## src/rtl/cmd_dispatch_scheduler.sv

```systemverilog
// Two-core command scheduler: per-core FIFOs, start/ready sequencing, HALT as a drain barrier.
// Optional DISPATCH_PERF_EN adds issue/stall performance counters.
module cmd_dispatch_scheduler #(
  parameter int DEPTH = 4,
  parameter int CMD_W = 64
) (
  input  logic                     clk,
  input  logic                     rst_n,
  input  logic                     cmd_valid,
  input  logic [CMD_W-1:0]         cmd_data,
  output logic                     cmd_ready,
  output logic                     core0_start,
  output logic [CMD_W-1:0]         core0_cmd,
  input  logic                     core0_ready,
  output logic                     core1_start,
  output logic [CMD_W-1:0]         core1_cmd,
  input  logic                     core1_ready,
  output logic [$clog2(DEPTH):0]   q0_level,
  output logic [$clog2(DEPTH):0]   q1_level,
  output logic                     busy,
  output logic                     halted
`ifdef DISPATCH_PERF_EN
  ,
  output logic [31:0]              issue_cnt0,
  output logic [31:0]              issue_cnt1,
  output logic [31:0]              stall_cnt
`endif
);

  localparam int AW = $clog2(DEPTH);
  localparam int LW = AW + 1;
  localparam logic [7:0] OP_HALT = 8'h00;

  typedef enum logic [1:0] {
    ST_RUN    = 2'd0,
    ST_DRAIN  = 2'd1,
    ST_HALTED = 2'd2
  } state_t;

  state_t           state_r;
  state_t           state_next_s;
  logic [CMD_W-1:0] mem_r    [2][DEPTH];
  logic [AW-1:0]    wr_ptr_r [2];
  logic [AW-1:0]    rd_ptr_r [2];
  logic [LW-1:0]    level_r  [2];
  logic [CMD_W-1:0] cmd_r    [2];
  logic [1:0]       start_r;
  logic             halted_r;

  logic [1:0]       ready_s;
  logic [1:0]       full_s;
  logic [1:0]       empty_s;
  logic [1:0]       enq_s;
  logic [1:0]       issue_s;
  logic             is_halt_s;
  logic             tgt_s;
  logic             cmd_ready_s;
  logic             halt_acc_s;
  logic             drain_done_s;

  assign ready_s   = {core1_ready, core0_ready};
  assign is_halt_s = (cmd_data[CMD_W-1 -: 8] == OP_HALT);
  assign tgt_s     = cmd_data[48];

  // Queue occupancy flags
  always_comb begin
    full_s  = 2'b00;
    empty_s = 2'b00;
    for (int c = 0; c < 2; c++) begin
      full_s[c]  = (level_r[c] == LW'(DEPTH));
      empty_s[c] = (level_r[c] == '0);
    end
  end

  // Accept decision; a full queue refuses even if it is popping this cycle
  always_comb begin
    cmd_ready_s = 1'b0;
    if (!rst_n) begin
      cmd_ready_s = 1'b0;
    end else if (state_r == ST_RUN) begin
      if (is_halt_s) begin
        cmd_ready_s = 1'b1;
      end else begin
        cmd_ready_s = !full_s[tgt_s];
      end
    end else begin
      cmd_ready_s = 1'b0;
    end
  end

  assign halt_acc_s = cmd_valid && cmd_ready_s && is_halt_s;
  assign enq_s[0]   = cmd_valid && cmd_ready_s && !is_halt_s && !tgt_s;
  assign enq_s[1]   = cmd_valid && cmd_ready_s && !is_halt_s && tgt_s;
  // The !start_r term covers the cycle before the core drops its ready
  assign issue_s[0] = !empty_s[0] && ready_s[0] && !start_r[0] && (state_r != ST_HALTED);
  assign issue_s[1] = !empty_s[1] && ready_s[1] && !start_r[1] && (state_r != ST_HALTED);

  assign drain_done_s = empty_s[0] && empty_s[1] && (&ready_s) && (start_r == 2'b00);

  // Next-state logic
  always_comb begin
    state_next_s = state_r;
    case (state_r)
      ST_RUN: begin
        if (halt_acc_s) begin
          state_next_s = ST_DRAIN;
        end else begin
          state_next_s = ST_RUN;
        end
      end
      ST_DRAIN: begin
        if (drain_done_s) begin
          state_next_s = ST_HALTED;
        end else begin
          state_next_s = ST_DRAIN;
        end
      end
      ST_HALTED: state_next_s = ST_HALTED;
      default:   state_next_s = ST_RUN;
    endcase
  end

  // State and sticky halt registers
  always_ff @(posedge clk or negedge rst_n) begin
    if (!rst_n) begin
      state_r  <= ST_RUN;
      halted_r <= 1'b0;
    end else begin
      state_r  <= state_next_s;
      halted_r <= (state_next_s == ST_HALTED);
    end
  end

  // Queue pointers, levels, and core start/command registers
  always_ff @(posedge clk or negedge rst_n) begin
    if (!rst_n) begin
      start_r <= 2'b00;
      for (int c = 0; c < 2; c++) begin
        wr_ptr_r[c] <= '0;
        rd_ptr_r[c] <= '0;
        level_r[c]  <= '0;
        cmd_r[c]    <= '0;
      end
    end else begin
      for (int c = 0; c < 2; c++) begin
        start_r[c] <= issue_s[c];
        if (enq_s[c]) begin
          wr_ptr_r[c] <= wr_ptr_r[c] + AW'(1'b1);
        end
        if (issue_s[c]) begin
          rd_ptr_r[c] <= rd_ptr_r[c] + AW'(1'b1);
          cmd_r[c]    <= mem_r[c][rd_ptr_r[c]];
        end
        case ({enq_s[c], issue_s[c]})
          2'b10:   level_r[c] <= level_r[c] + LW'(1'b1);
          2'b01:   level_r[c] <= level_r[c] - LW'(1'b1);
          default: level_r[c] <= level_r[c];
        endcase
      end
    end
  end

  // Queue storage; contents are don't-care once pointers reset
  always_ff @(posedge clk) begin
    for (int c = 0; c < 2; c++) begin
      if (enq_s[c]) begin
        mem_r[c][wr_ptr_r[c]] <= cmd_data;
      end
    end
  end

  assign cmd_ready   = cmd_ready_s;
  assign core0_start = start_r[0];
  assign core1_start = start_r[1];
  assign core0_cmd   = cmd_r[0];
  assign core1_cmd   = cmd_r[1];
  assign q0_level    = level_r[0];
  assign q1_level    = level_r[1];
  assign halted      = halted_r;
  assign busy        = !empty_s[0] || !empty_s[1] || !core0_ready || !core1_ready;

`ifdef DISPATCH_PERF_EN
  logic [31:0] issue_cnt0_r;
  logic [31:0] issue_cnt1_r;
  logic [31:0] stall_cnt_r;

  // Performance counters, frozen once halted
  always_ff @(posedge clk or negedge rst_n) begin
    if (!rst_n) begin
      issue_cnt0_r <= 32'd0;
      issue_cnt1_r <= 32'd0;
      stall_cnt_r  <= 32'd0;
    end else if (state_r != ST_HALTED) begin
      if (issue_s[0]) begin
        issue_cnt0_r <= issue_cnt0_r + 32'd1;
      end
      if (issue_s[1]) begin
        issue_cnt1_r <= issue_cnt1_r + 32'd1;
      end
      if (cmd_valid && !cmd_ready_s && (state_r == ST_RUN)) begin
        stall_cnt_r <= stall_cnt_r + 32'd1;
      end
    end
  end

  assign issue_cnt0 = issue_cnt0_r;
  assign issue_cnt1 = issue_cnt1_r;
  assign stall_cnt  = stall_cnt_r;
`endif

endmodule

```

## config.mk

```make
export PLATFORM = ihp-sg13g2
export DESIGN_NAME = cmd_dispatch_scheduler
export DESIGN_NICKNAME = d
export VERILOG_FILES = /design/src/rtl/cmd_dispatch_scheduler.sv
export SDC_FILE = /design/constraint.sdc
export NUM_CORES = 1
export LEC_CHECK = 0
export BUFFER_PORTS_ARGS = -buffer_cell sg13g2_buf_2
export CAP_MARGIN = 30
export CORE_MARGIN = 20
export CORE_UTILIZATION = 53
export DETAILED_ROUTE_END_ITERATION = 6
export GPL_TIMING_DRIVEN = 0
export MAX_ROUTING_LAYER = Metal4
export PLACE_DENSITY = 0.81
export SETUP_SLACK_MARGIN = 0.02
export SYNTH_ARGS = -nofsm -noshare
export SYNTH_HDL_FRONTEND = slang
export SYNTH_SLANG_ARGS = --single-unit
```

## constraint.sdc

```tcl
create_clock -name clk -period 1.2 [get_ports clk]
set_input_delay 0.24 -clock clk [delete_from_list [all_inputs] [get_ports clk]]
set_output_delay 0.24 -clock clk [all_outputs]
set_load 0.03 [all_outputs]
```

==> implementation parameters, run 1 <==
Parameter                              Value

Run status
  Result of the run    finished with violations
  Violations in the final reports    max-fanout violations, negative setup slack

Die
  Initial cell density of the core    0.5374
  Total die area    0.1254 mm^2
  Tapcell Cnt    0
  Core region area    0.09730 mm^2
  Number of top-level pins    208
  Row count    82
  Die boundary height    354.1 um
  Die Span X    354.1 um

Power and ir drop
  Static power due to leakage    2489 nW
  Largest voltage drop on the vdd net    9817 uV
  Power per standard cell area    1331 mW/mm^2
  Overall power consumption    93.90 mW

Global route
  Maximum number of pins on one net before global-route repair    17
  Initial antenna violation count    0
  First-pass GRT wire length    156,100 um
  Via count of the first global-routing pass    18,440
  GRT Resource Usage Total    0.1507
  Grt total ovfl    0

STA
  Max-slew headroom at the worst pin    0.8751
  Tightest Pin Transition    0.3132 ns
  Smallest hold slack    0.09486 ns
  Final Hold Viols    0
  Post-route minimum period    1.556 ns
  Clock Skews    0.01785 ns
  Max Clk Rate    642.6 MHz
  Fin. max-slew vios    0
  Final clock period utilization by the worst path    1.297
  TNS Setup    -155.74 ns
  Worst-case setup margin in the final layout    -0.3562 ns
  Count of endpoints failing setup in the final report    639
  RSZ-0062 raised after global routing    true
  Pins over their fanout limit    1

Placement
  Port Buffer Count    144
  Cell area reported after detailed placement    0.05900 mm^2
  Placed Cells incl. Taps    2,478
  GP Congestion    0.6442
  Placed wire-length estimate    74,950 um

Setup path
  WP data arrival    1.78 ns
  Kind of start point of the critical path    flip-flop
  Endpoint type of the worst setup path    flip-flop
  Classification of the worst setup path    reg -> reg
  Largest fanout on the critical path    8
  Required arrival time at the worst endpoint    1.42 ns

Route
  Pre-antenna DRT Iters    4
  Metal2 layer wirelength in the final routing    62,100 um
  Detailed-route wire length    113,800 um
  DRC errors left    0
  Antenna Violating Nets Remaining    0
  DRC marker count from the first detailed-route iteration    708
  Post-DR wirelength/cell    41.88 um
  DR WL Metal4    1894 um
  Via count normalized by instance count    6.194
  Routed Metal3 length    49,760 um
  Overall via count from detail_route    16,820

Clock network
  Post-cts hold buffer count    0
  Clk Tree Root Cell    buf_16
  Total CTS buffers    100
  Maximum buffer depth of the clock tree    3
  Clock net sink count    658
  Insertion delay to the later sink of the worst-skew pair    0.35 ns
  TritonCTS clock tree    built
  H-Tree Depth    4
  Clock transition at the registers of the reported paths    0.03 ns

Finish
  Fin nets    2,773
  Count of placed standard cells in the final layout, fillers left out    2,716
  Synthesis-to-finish area growth    34.89%
  Fin area    0.07054 mm^2
  Share of cells above drive strength 1    0.2117
  Antenna diode count    0

Logic synthesis
  Fraction of synthesized area in multiplexers    0.3132
  Count of unique library cells instantiated by Yosys    33
  Cells after synthesis    1,687
  Fraction of post-synthesis cell area in the top cell type by area    0.6164
  Cell types with the largest area share after synthesis    dfrbpq_1 (62%), mux2_1 (22%), mux4_1 (9.3%)
  Post-synthesis sequential element count    658
  Library cell with the largest summed area after synthesis    dfrbpq_1
  Portion of the post-synthesis area used by sequential elements    0.6164
  Simple-gate portion of the synthesized area    0.01176
  XOR/XNOR share of the synthesized area    0.003053
  Dominant combinational cell family by area after synthesis    multiplexers
  Number of warnings issued by yosys    1
  Compound-gate portion of the synthesized area    0.001665
  Mean Syn Cell Area    31.00 um^2
  Netlist area before placement    0.05229 mm^2

Worst hold path
  Min-delay worst type    in -> reg

Job
  Max_cap viols    0
## sequential cells by signal, summed over array words and instances (netlist names), 2 cells and up
name,flops
core1_cmd,64
core0_cmd,64
start_r,2
mem_r,512
wr_ptr_r,4
q0_level,3
rd_ptr_r,4
q1_level,3
## critical path: stages, from the launching register on
cell and delay, ns:
dfrbpq_2 0.19, nor2_2 0.06, and3_2 0.16, and3_2 0.16, buf_8 0.08, nand3_1 0.18, buf_8 0.15, buf_8 0.08
buf_8 0.07, buf_16 0.07, buf_16 0.08, mux2_1 0.14
## where the power goes
| part | switching, mW | internal [mW] | total, mW |
|---|---|---|---|
| combinational | 9.89 | 15.4 | 25.3 |
| clock | 6.95 | 13.8 | 20.7 |
| sequential | 4.07 | 43.8 | 47.9 |
## repair_timing
action,CTS,global route
setup buffers,85,61
resized for setup,415,161
endpoints found under the setup margin,709,656
pin swaps,9,10
hold endpoints to repair,0,0
## synth_stat cells
master / count
nand2b_1: 13
nand2_2: 1
buf_16: 17
or3_1: 1
buf_8: 41
nor2_2: 1
nand3_1: 7
buf_2: 27
inv_1: 5
nand4_1: 2
mux2_1: 634
buf_1: 80
nor4_1: 2
xor2_1: 2
nand3b_1: 3
a221oi_1: 1
nor2_1: 3
buf_4: 15
nor3_2: 2
nor3_1: 5
and2_1: 5
o21ai_1: 3
xnor2_1: 9
dfrbpq_1: 658
or2_1: 2
nor2b_1: 3
tiehi: 1
and4_1: 1
nor4_2: 2
nand2_1: 6
and3_2: 2
a21oi_1: 5
mux4_1: 128
## area by class of cell
cell class	instances	area, um^2
repair buffers	414	8533
multi-input cells	843	17280
inverters	5	27.22
flip-flops and latches	658	32250
tie cells	512	3716
plain buffers	170	3560
fillers	3352	26770
clock buffers	114	5171
## routing by layer
layer	track usage	part of all wire	vias to the layer above
Metal4	0.001402	0.017	0
Metal5	-	0	-
Metal1	-	-	8387
Metal2	0.2661	0.55	8192
Metal3	0.1778	0.44	243
## worst paths after layout
path                                from             to  slack [ns]  cells after the start
min reg2reg                mem_r[0][240]  mem_r[0][240]        0.28                      1
min in group asynchronous          rst_n  core1_cmd[61]        0.34                      2
min                         cmd_data[56]  mem_r[0][504]        0.09                      2
max                           state_r[0]    mem_r[0][8]       -0.36                     11
max reg2reg                   state_r[0]    mem_r[0][8]       -0.36                     11
max in group asynchronous          rst_n   core1_cmd[6]       -0.03                      6
## layout by cell type (no fill, tap or decap), types with 5 or more instances in the layout
cell,Yosys,routed
mux2_1,634,633
nand2_1,6,5
buf_2,27,169
buf_4,15,26
nand3_1,7,7
buf_8,41,89
tiehi,1,512
dfrbpq_1,658,650
buf_16,17,269
and2_1,5,5
a21oi_1,5,5
nor3_2,2,5
buf_1,80,145
dfrbpq_2,0,8
nand2b_1,13,13
inv_1,5,5
xnor2_1,9,9
mux4_1,128,128
## stage by stage
step | setup WS, ns | util
floorplan | -0.1112 | -
global route | -0.4729 | 0.7249
global placement | -2.244 | 0.5962
finish | -0.3562 | 0.7249
CTS | -0.2768 | 0.7068
detailed placement | -2.045 | 0.6064
## logic make-up (layout without fill, tap and decap cells)
group           count (synthesis)  after routing
mux                           762            762
flops                         658            658
buf+inv                       185            703
simple gates                   61             61
xor+xnor                       11             11
compound gates                  9              9
other cells                     1            512
No activity file was read; power rests on OpenSTA's default activity.
==> run 2: changes to the inputs <==
PLACE_DENSITY = 0.76   (was 0.81)
==> implementation parameters, run 2 (synthesis gave the netlist of run 1 again) <==
Parameter                              Value

Finish
  Most common library cell in the layout ignoring fill and taps    dfrbpq_1
  Fin area    0.07020 mm^2 (-0.47%)
  Fin nets    2,770 (-0.11%)
  Count of placed standard cells in the final layout, fillers left out    2,713 (-0.11%)
  Synthesis-to-finish area growth    34.25%
  Share of cells above drive strength 1    0.2156 (+0.003920)
  Commonest cells after routing, fill and taps aside    dfrbpq_1 (650), mux2_1 (634), tiehi (512)
  Flip-flop count of the largest register after layout    512 (unchanged)
  Antenna diode count    0 (unchanged)

Route
  Detailed-route wire length    107,400 um (-5.6%)
  DRC marker count from the first detailed-route iteration    736 (+4.0%)
  Post-DR wirelength/cell    39.59 um (-5.5%)
  Overall via count from detail_route    16,490 (-2.0%)
  DRC errors left    0 (unchanged)
  Pre-antenna DRT Iters    6 (+2)
  Antenna Violating Nets Remaining    0 (unchanged)
  Via count normalized by instance count    6.079 (-1.9%)

Power and ir drop
  Clock share of power    0.220 (about the same)
  Overall power consumption    93.13 mW (-0.83%)
  Relative contribution of sequential cells to total power    0.512 (+0.002)
  Static power due to leakage    2467 nW (-0.88%)
  Largest voltage drop on the vdd net    16,510 uV (+68%)
  Power per standard cell area    1327 mW/mm^2 (-0.36%)
  Fraction of power spent switching nets    0.2165 (-0.006168)
  Total internal power    72.96 mW (about the same)
  Combinational fraction of design power    0.268 (about the same)
  Switching power total    20.16 mW (-3.6%)

STA
  Pins over their fanout limit    1 (unchanged)
  Post-route minimum period    1.488 ns (-0.06846 ns)
  Final Hold Viols    0 (unchanged)
  Max Clk Rate    672.2 MHz (+4.6%)
  Fin. max-slew vios    0 (unchanged)
  Max-slew headroom at the worst pin    0.8718 (-0.003319)
  Final clock period utilization by the worst path    1.240 (-0.05705)
  TNS Setup    -136.29 ns (+19.45 ns)
  RSZ-0062 raised after global routing    true
  Tightest Pin Transition    0.3215 ns (+0.008321 ns)
  Count of endpoints failing setup in the final report    647 (+1.3%)
  Clock Skews    0.01616 ns (-0.001688 ns)
  Worst-case setup margin in the final layout    -0.2878 ns (+0.06846 ns)

Clock network
  H-Tree Depth    4 (unchanged)
  TritonCTS clock tree    built
  Total CTS buffers    100 (unchanged)
  Maximum buffer depth of the clock tree    3 (unchanged)
  Clock net sink count    658 (unchanged)
  Post-cts hold buffer count    0 (unchanged)
  Clock transition at the registers of the reported paths    0.02 ns (about the same)
  Clk Tree Root Cell    buf_16
  Insertion delay to the later sink of the worst-skew pair    0.35 ns (about the same)

Die
  Row count    82 (unchanged)
  Number of top-level pins    208 (unchanged)
  Initial cell density of the core    0.5374 (unchanged)
  Tapcell Cnt    0 (unchanged)
  Total die area    0.1254 mm^2 (unchanged)
  Core region area    0.09730 mm^2 (unchanged)
  Die boundary height    354.1 um (unchanged)
  Die Span X    354.1 um (unchanged)

Setup path
  Required arrival time at the worst endpoint    1.42 ns (about the same)
  Register-to-register path setup slack    -0.29 ns (+0.07 ns)
  Largest fanout on the critical path    8 (unchanged)
  Endpoint type of the worst setup path    flip-flop
  Classification of the worst setup path    reg -> reg
  Capture point of the critical path    mem_r[0][20]
  Launching instance or port of the critical path    halted
  WP data arrival    1.70 ns (-0.08 ns)
  Worst R2R Path Depth    10 (-1)
  Worst flop-to-flop path endpoint    mem_r[0][20]
  Reg2Reg Launch Point    halted
  Kind of start point of the critical path    flip-flop

Global route
  Grt total ovfl    0 (unchanged)
  Via count of the first global-routing pass    18,280 (-0.86%)
  Initial antenna violation count    0 (unchanged)
  Maximum number of pins on one net before global-route repair    17 (unchanged)
  First-pass GRT wire length    153,100 um (-1.9%)
  GRT Resource Usage Total    0.1480 (-0.002759)

Worst hold path
  Min-delay worst type    in -> reg

Placement
  Cell area reported after detailed placement    0.05899 mm^2 (about the same)
  GP Congestion    0.6503 (+0.95%)
  Port Buffer Count    144 (unchanged)
  Post-placement worst setup slack    -2.568 ns (-0.5233 ns)
  Placed wire-length estimate    75,290 um (+0.45%)
  Placed Cells incl. Taps    2,476 (-0.081%)

Job
  Max_cap viols    0 (unchanged)

Run status
  Result of the run    finished with violations
  Violations in the final reports    max-fanout violations, negative setup slack
[run 2: changes by cell type in the layout (fill, tap and decap cells not counted), sizes merged]
cell and change:
buf -3
[run 2: area by class of cell]
| class | instances | area [um^2] |
|---|---|---|
| fillers | 3532 | 27100 |
| inverters | 5 | 27.22 |
| repair buffers | 412 | 8263 |
| tie cells | 512 | 3716 |
| plain buffers | 169 | 3440 |
| clock buffers | 114 | 5171 |
| flip-flops and latches | 658 | 32250 |
| multi-input cells | 843 | 17340 |
[run 2: routing by layer]
metal	global-route usage	routed length, um	vias to the layer above	share of wire
Metal5	-	0	-	0
Metal4	0.001002	1280	0	0.012
Metal1	-	-	8375	-
Metal2	0.2519	56160	7938	0.52
Metal3	0.1823	49980	178	0.47
[run 2: stage by stage]
step / utilization / hold slack (ns)
5_1_grt: 0.7215 / 0.03867
2_1_floorplan: - / 0.2550
4_1_cts: 0.7006 / 0.01985
3_3_place_gp: 0.5962 / 0.2646
3_5_place_dp: 0.6062 / 0.2763
6_report: 0.7215 / 0.09887
[run 2: worst min path at each step]
stage	slack, ns	depth (start not counted)	end	start
floorplan	0.25	1	mem_r[0][240]	mem_r[0][240]
global placement	0.26	1	mem_r[0][240]	mem_r[0][240]
detailed placement	0.28	1	mem_r[0][176]	mem_r[0][176]
CTS	0.02	2	mem_r[0][250]	cmd_data[58]
global route	0.04	2	mem_r[0][250]	cmd_data[58]
finish	0.1	2	mem_r[0][250]	cmd_data[58]
[run 2: power by group through the flow]
stage / sequential, mW / combinational [mW] / clock (mW)
after floorplan: 48.1 / 14.9 / 0
after CTS: 47.6 / 24.1 / 20.5
after global placement: 47.2 / 21.2 / 0
after global routing: 48.4 / 26.4 / 21.3
after detailed placement: 47.7 / 22.2 / 0
final: 47.6 / 25.0 / 20.5
[run 2: worst max-delay path, stage by stage, from the launching register on]
cell and delay (ns):
dfrbpq_2 0.18, nor2_2 0.07, and3_2 0.20, and3_2 0.19
buf_8 0.08, nand3_1 0.11, buf_8 0.11, buf_16 0.10
buf_16 0.08, buf_16 0.08, mux2_1 0.14
[run 2: what timing repair did]
| item | in CTS | in global routing |
|---|---|---|
| setup buffers | 77 | 60 |
| resized for setup | 406 | 173 |
| pin swaps | 14 | 13 |
| endpoints found under the setup margin | 711 | 657 |
==> run 3: changes to the inputs <==
==> constraint.sdc (replaced) <==
create_clock -name clk -period 1.2 [get_ports clk]
set_input_delay 0.06 -clock clk [delete_from_list [all_inputs] [get_ports clk]]
set_output_delay 0.06 -clock clk [all_outputs]
set_load 0.03 [all_outputs]
==> implementation parameters, run 3 (synthesis gave the netlist of run 1 again) <==
Parameter                              Value

Die
  Die Span X    354.1 um (unchanged)
  Initial cell density of the core    0.5374 (unchanged)
  Row count    82 (unchanged)
  Number of top-level pins    208 (unchanged)
  Tapcell Cnt    0 (unchanged)
  Die boundary height    354.1 um (unchanged)
  Total die area    0.1254 mm^2 (unchanged)
  Core region area    0.09730 mm^2 (unchanged)

Clock network
  Clk Tree Root Cell    buf_16
  Insertion delay to the later sink of the worst-skew pair    0.35 ns (about the same)
  H-Tree Depth    4 (unchanged)
  Clock transition at the registers of the reported paths    0.03 ns (about the same)
  Clock net sink count    658 (unchanged)
  TritonCTS clock tree    built
  Total CTS buffers    100 (unchanged)
  Maximum buffer depth of the clock tree    3 (unchanged)

STA
  Pins over their fanout limit    1 (unchanged)
  Count of endpoints failing setup in the final report    645 (-0.31%)
  Final clock period utilization by the worst path    1.219 (-0.02100)
  Final Hold Viols    0 (unchanged)
  TNS Setup    -113.90 ns (+22.40 ns)
  Max Clk Rate    683.7 MHz (+1.7%)
  Smallest hold slack    0.04892 ns (-0.04995 ns)
  RSZ-0062 raised after global routing    true
  Fin. max-slew vios    0 (unchanged)
  Tightest Pin Transition    0.3357 ns (+0.01413 ns)
  Clock Skews    0.01552 ns (-0.0006414 ns)
  Max-slew headroom at the worst pin    0.8661 (-0.005633)
  Worst-case setup margin in the final layout    -0.2626 ns (+0.02520 ns)
  Post-route minimum period    1.463 ns (-0.02520 ns)

Finish
  Synthesis-to-finish area growth    34.84%
  Share of cells above drive strength 1    0.2017 (-0.01388)
  Most common library cell in the layout ignoring fill and taps    dfrbpq_1
  Fin nets    2,808 (+1.4%)
  Antenna diode count    0 (unchanged)
  Flip-flop count of the largest register after layout    512 (unchanged)
  Fin area    0.07051 mm^2 (+0.44%)
  Final standard cell utilization of the core    0.7247 (+0.003152)
  Commonest cells after routing, fill and taps aside    dfrbpq_1 (650), mux2_1 (634), tiehi (512)

Run status
  Violations in the final reports    max-fanout violations, negative setup slack
  Result of the run    finished with violations

Global route
  Via count of the first global-routing pass    18,370 (+0.46%)
  Grt total ovfl    0 (unchanged)
  Maximum number of pins on one net before global-route repair    17 (unchanged)
  First-pass GRT wire length    153,100 um (about the same)
  GRT Resource Usage Total    0.1476 (-0.0003692)
  Initial antenna violation count    0 (unchanged)

Placement
  Placed wire-length estimate    75,290 um (unchanged)
  GP Congestion    0.6503 (unchanged)
  Cell area reported after detailed placement    0.05899 mm^2 (unchanged)
  Port Buffer Count    144 (unchanged)

Setup path
  Sequence of cells on the critical path    buf_4 -> buf_8 -> buf_4 -> buf_4 -> and3_2 -> nand4_1 -> buf_4 -> nor3_2 -> buf_8 -> buf_16 -> buf_1 -> buf_8 -> mux2_1
  Required arrival time at the worst endpoint    1.42 ns (about the same)
  Critical Path Slowest Stage Cell    and3_2
  Classification of the worst setup path    in -> reg
  Critical Path Most Common Cell    buf_4
  Peak per-stage delay on the critical path    0.20 ns (about the same)
  Largest fanout on the critical path    8 (unchanged)
  WP data arrival    1.68 ns (-0.02 ns)
  Kind of start point of the critical path    primary input
  Endpoint type of the worst setup path    flip-flop

Route
  DRC errors left    0 (unchanged)
  Via count normalized by instance count    5.990 (-1.5%)
  Post-DR wirelength/cell    38.47 um (-2.8%)
  Antenna Violating Nets Remaining    0 (unchanged)
  Detailed-route wire length    105,800 um (-1.5%)
  DRC marker count from the first detailed-route iteration    654 (-11%)
  Overall via count from detail_route    16,480 (-0.073%)
  Pre-antenna DRT Iters    4 (-2)

Power and ir drop
  Largest voltage drop on the vdd net    16,270 uV (-1.5%)
  Static power due to leakage    2448 nW (-0.76%)
  Power per standard cell area    1315 mW/mm^2 (-0.90%)

Job
  Max_cap viols    0 (unchanged)

Worst hold path
  Min-delay worst type    in -> reg
==> run 3: worst paths after layout <==
check / startpoint / cells after the start / to / slack [ns]
worst min-delay path: cmd_data[51] / 2 / mem_r[0][499] / 0.05
worst max-delay path: rst_n / 13 / mem_r[0][386] / -0.26
worst max register to register: halted / 10 / mem_r[0][386] / -0.26
worst min register to register: mem_r[0][176] / 1 / mem_r[0][176] / 0.28
max in group asynchronous: rst_n / 5 / core1_cmd[31] / 0.27
min in group asynchronous: rst_n / 2 / wr_ptr_r[3] / 0.06
==> run 3: repair_timing <==
action | CTS | global route
setup buffers | 59 | 56
gates resized for setup | 370 | 156
pin swaps | 10 | 11
hold buffers | 59 | 3
endpoints found under the hold margin | 341 | 11
endpoints found under the setup margin | 695 | 650
==> run 3: power by group <==
group          total [mW]  switching [mW]  internal [mW]
clock network        20.5            6.70           13.8
logic                24.6            9.54           15.1
registers            47.6            3.74           43.8
==> run 3: cell type report <==
cell class                      instances  area, um^2
Timing Repair Buffer                  450        8756
Buffer                                169        3290
Multi-Input combinational cell        843       17300
Sequential cell                       658       32250
Tie cell                              512        3716
Inverter                                5       27.22
Fill cell                            3518       26790
Clock buffer                          114        5171
==> run 3: stage by stage <==
stage,setup slack [ns],cells,total power [mW]
6_report,-0.2626,2751,92.69
5_1_grt,-0.3804,2751,95.71
4_1_cts,-0.2871,2705,92.15
3_5_place_dp,-2.388,2476,69.87
3_3_place_gp,-2.325,2342,68.44
2_1_floorplan,-0.1112,2198,63.03
==> run 3: worst max-delay path, delay by kind of cell <==
kind	cells	cell delay [ns]
buf+inv	9	0.99
simple gates	3	0.46
mux	1	0.15
==> run 3: layer usage <==
layer | part of all wire | vias up | routed length (um) | track usage
Metal5 | 0 | - | 0 | -
Metal3 | 0.47 | 156 | 49470 | 0.1820
Metal2 | 0.52 | 7868 | 55340 | 0.2513
Metal4 | 0.0097 | 0 | 1023 | 0.0007345
Metal1 | - | 8455 | - | -
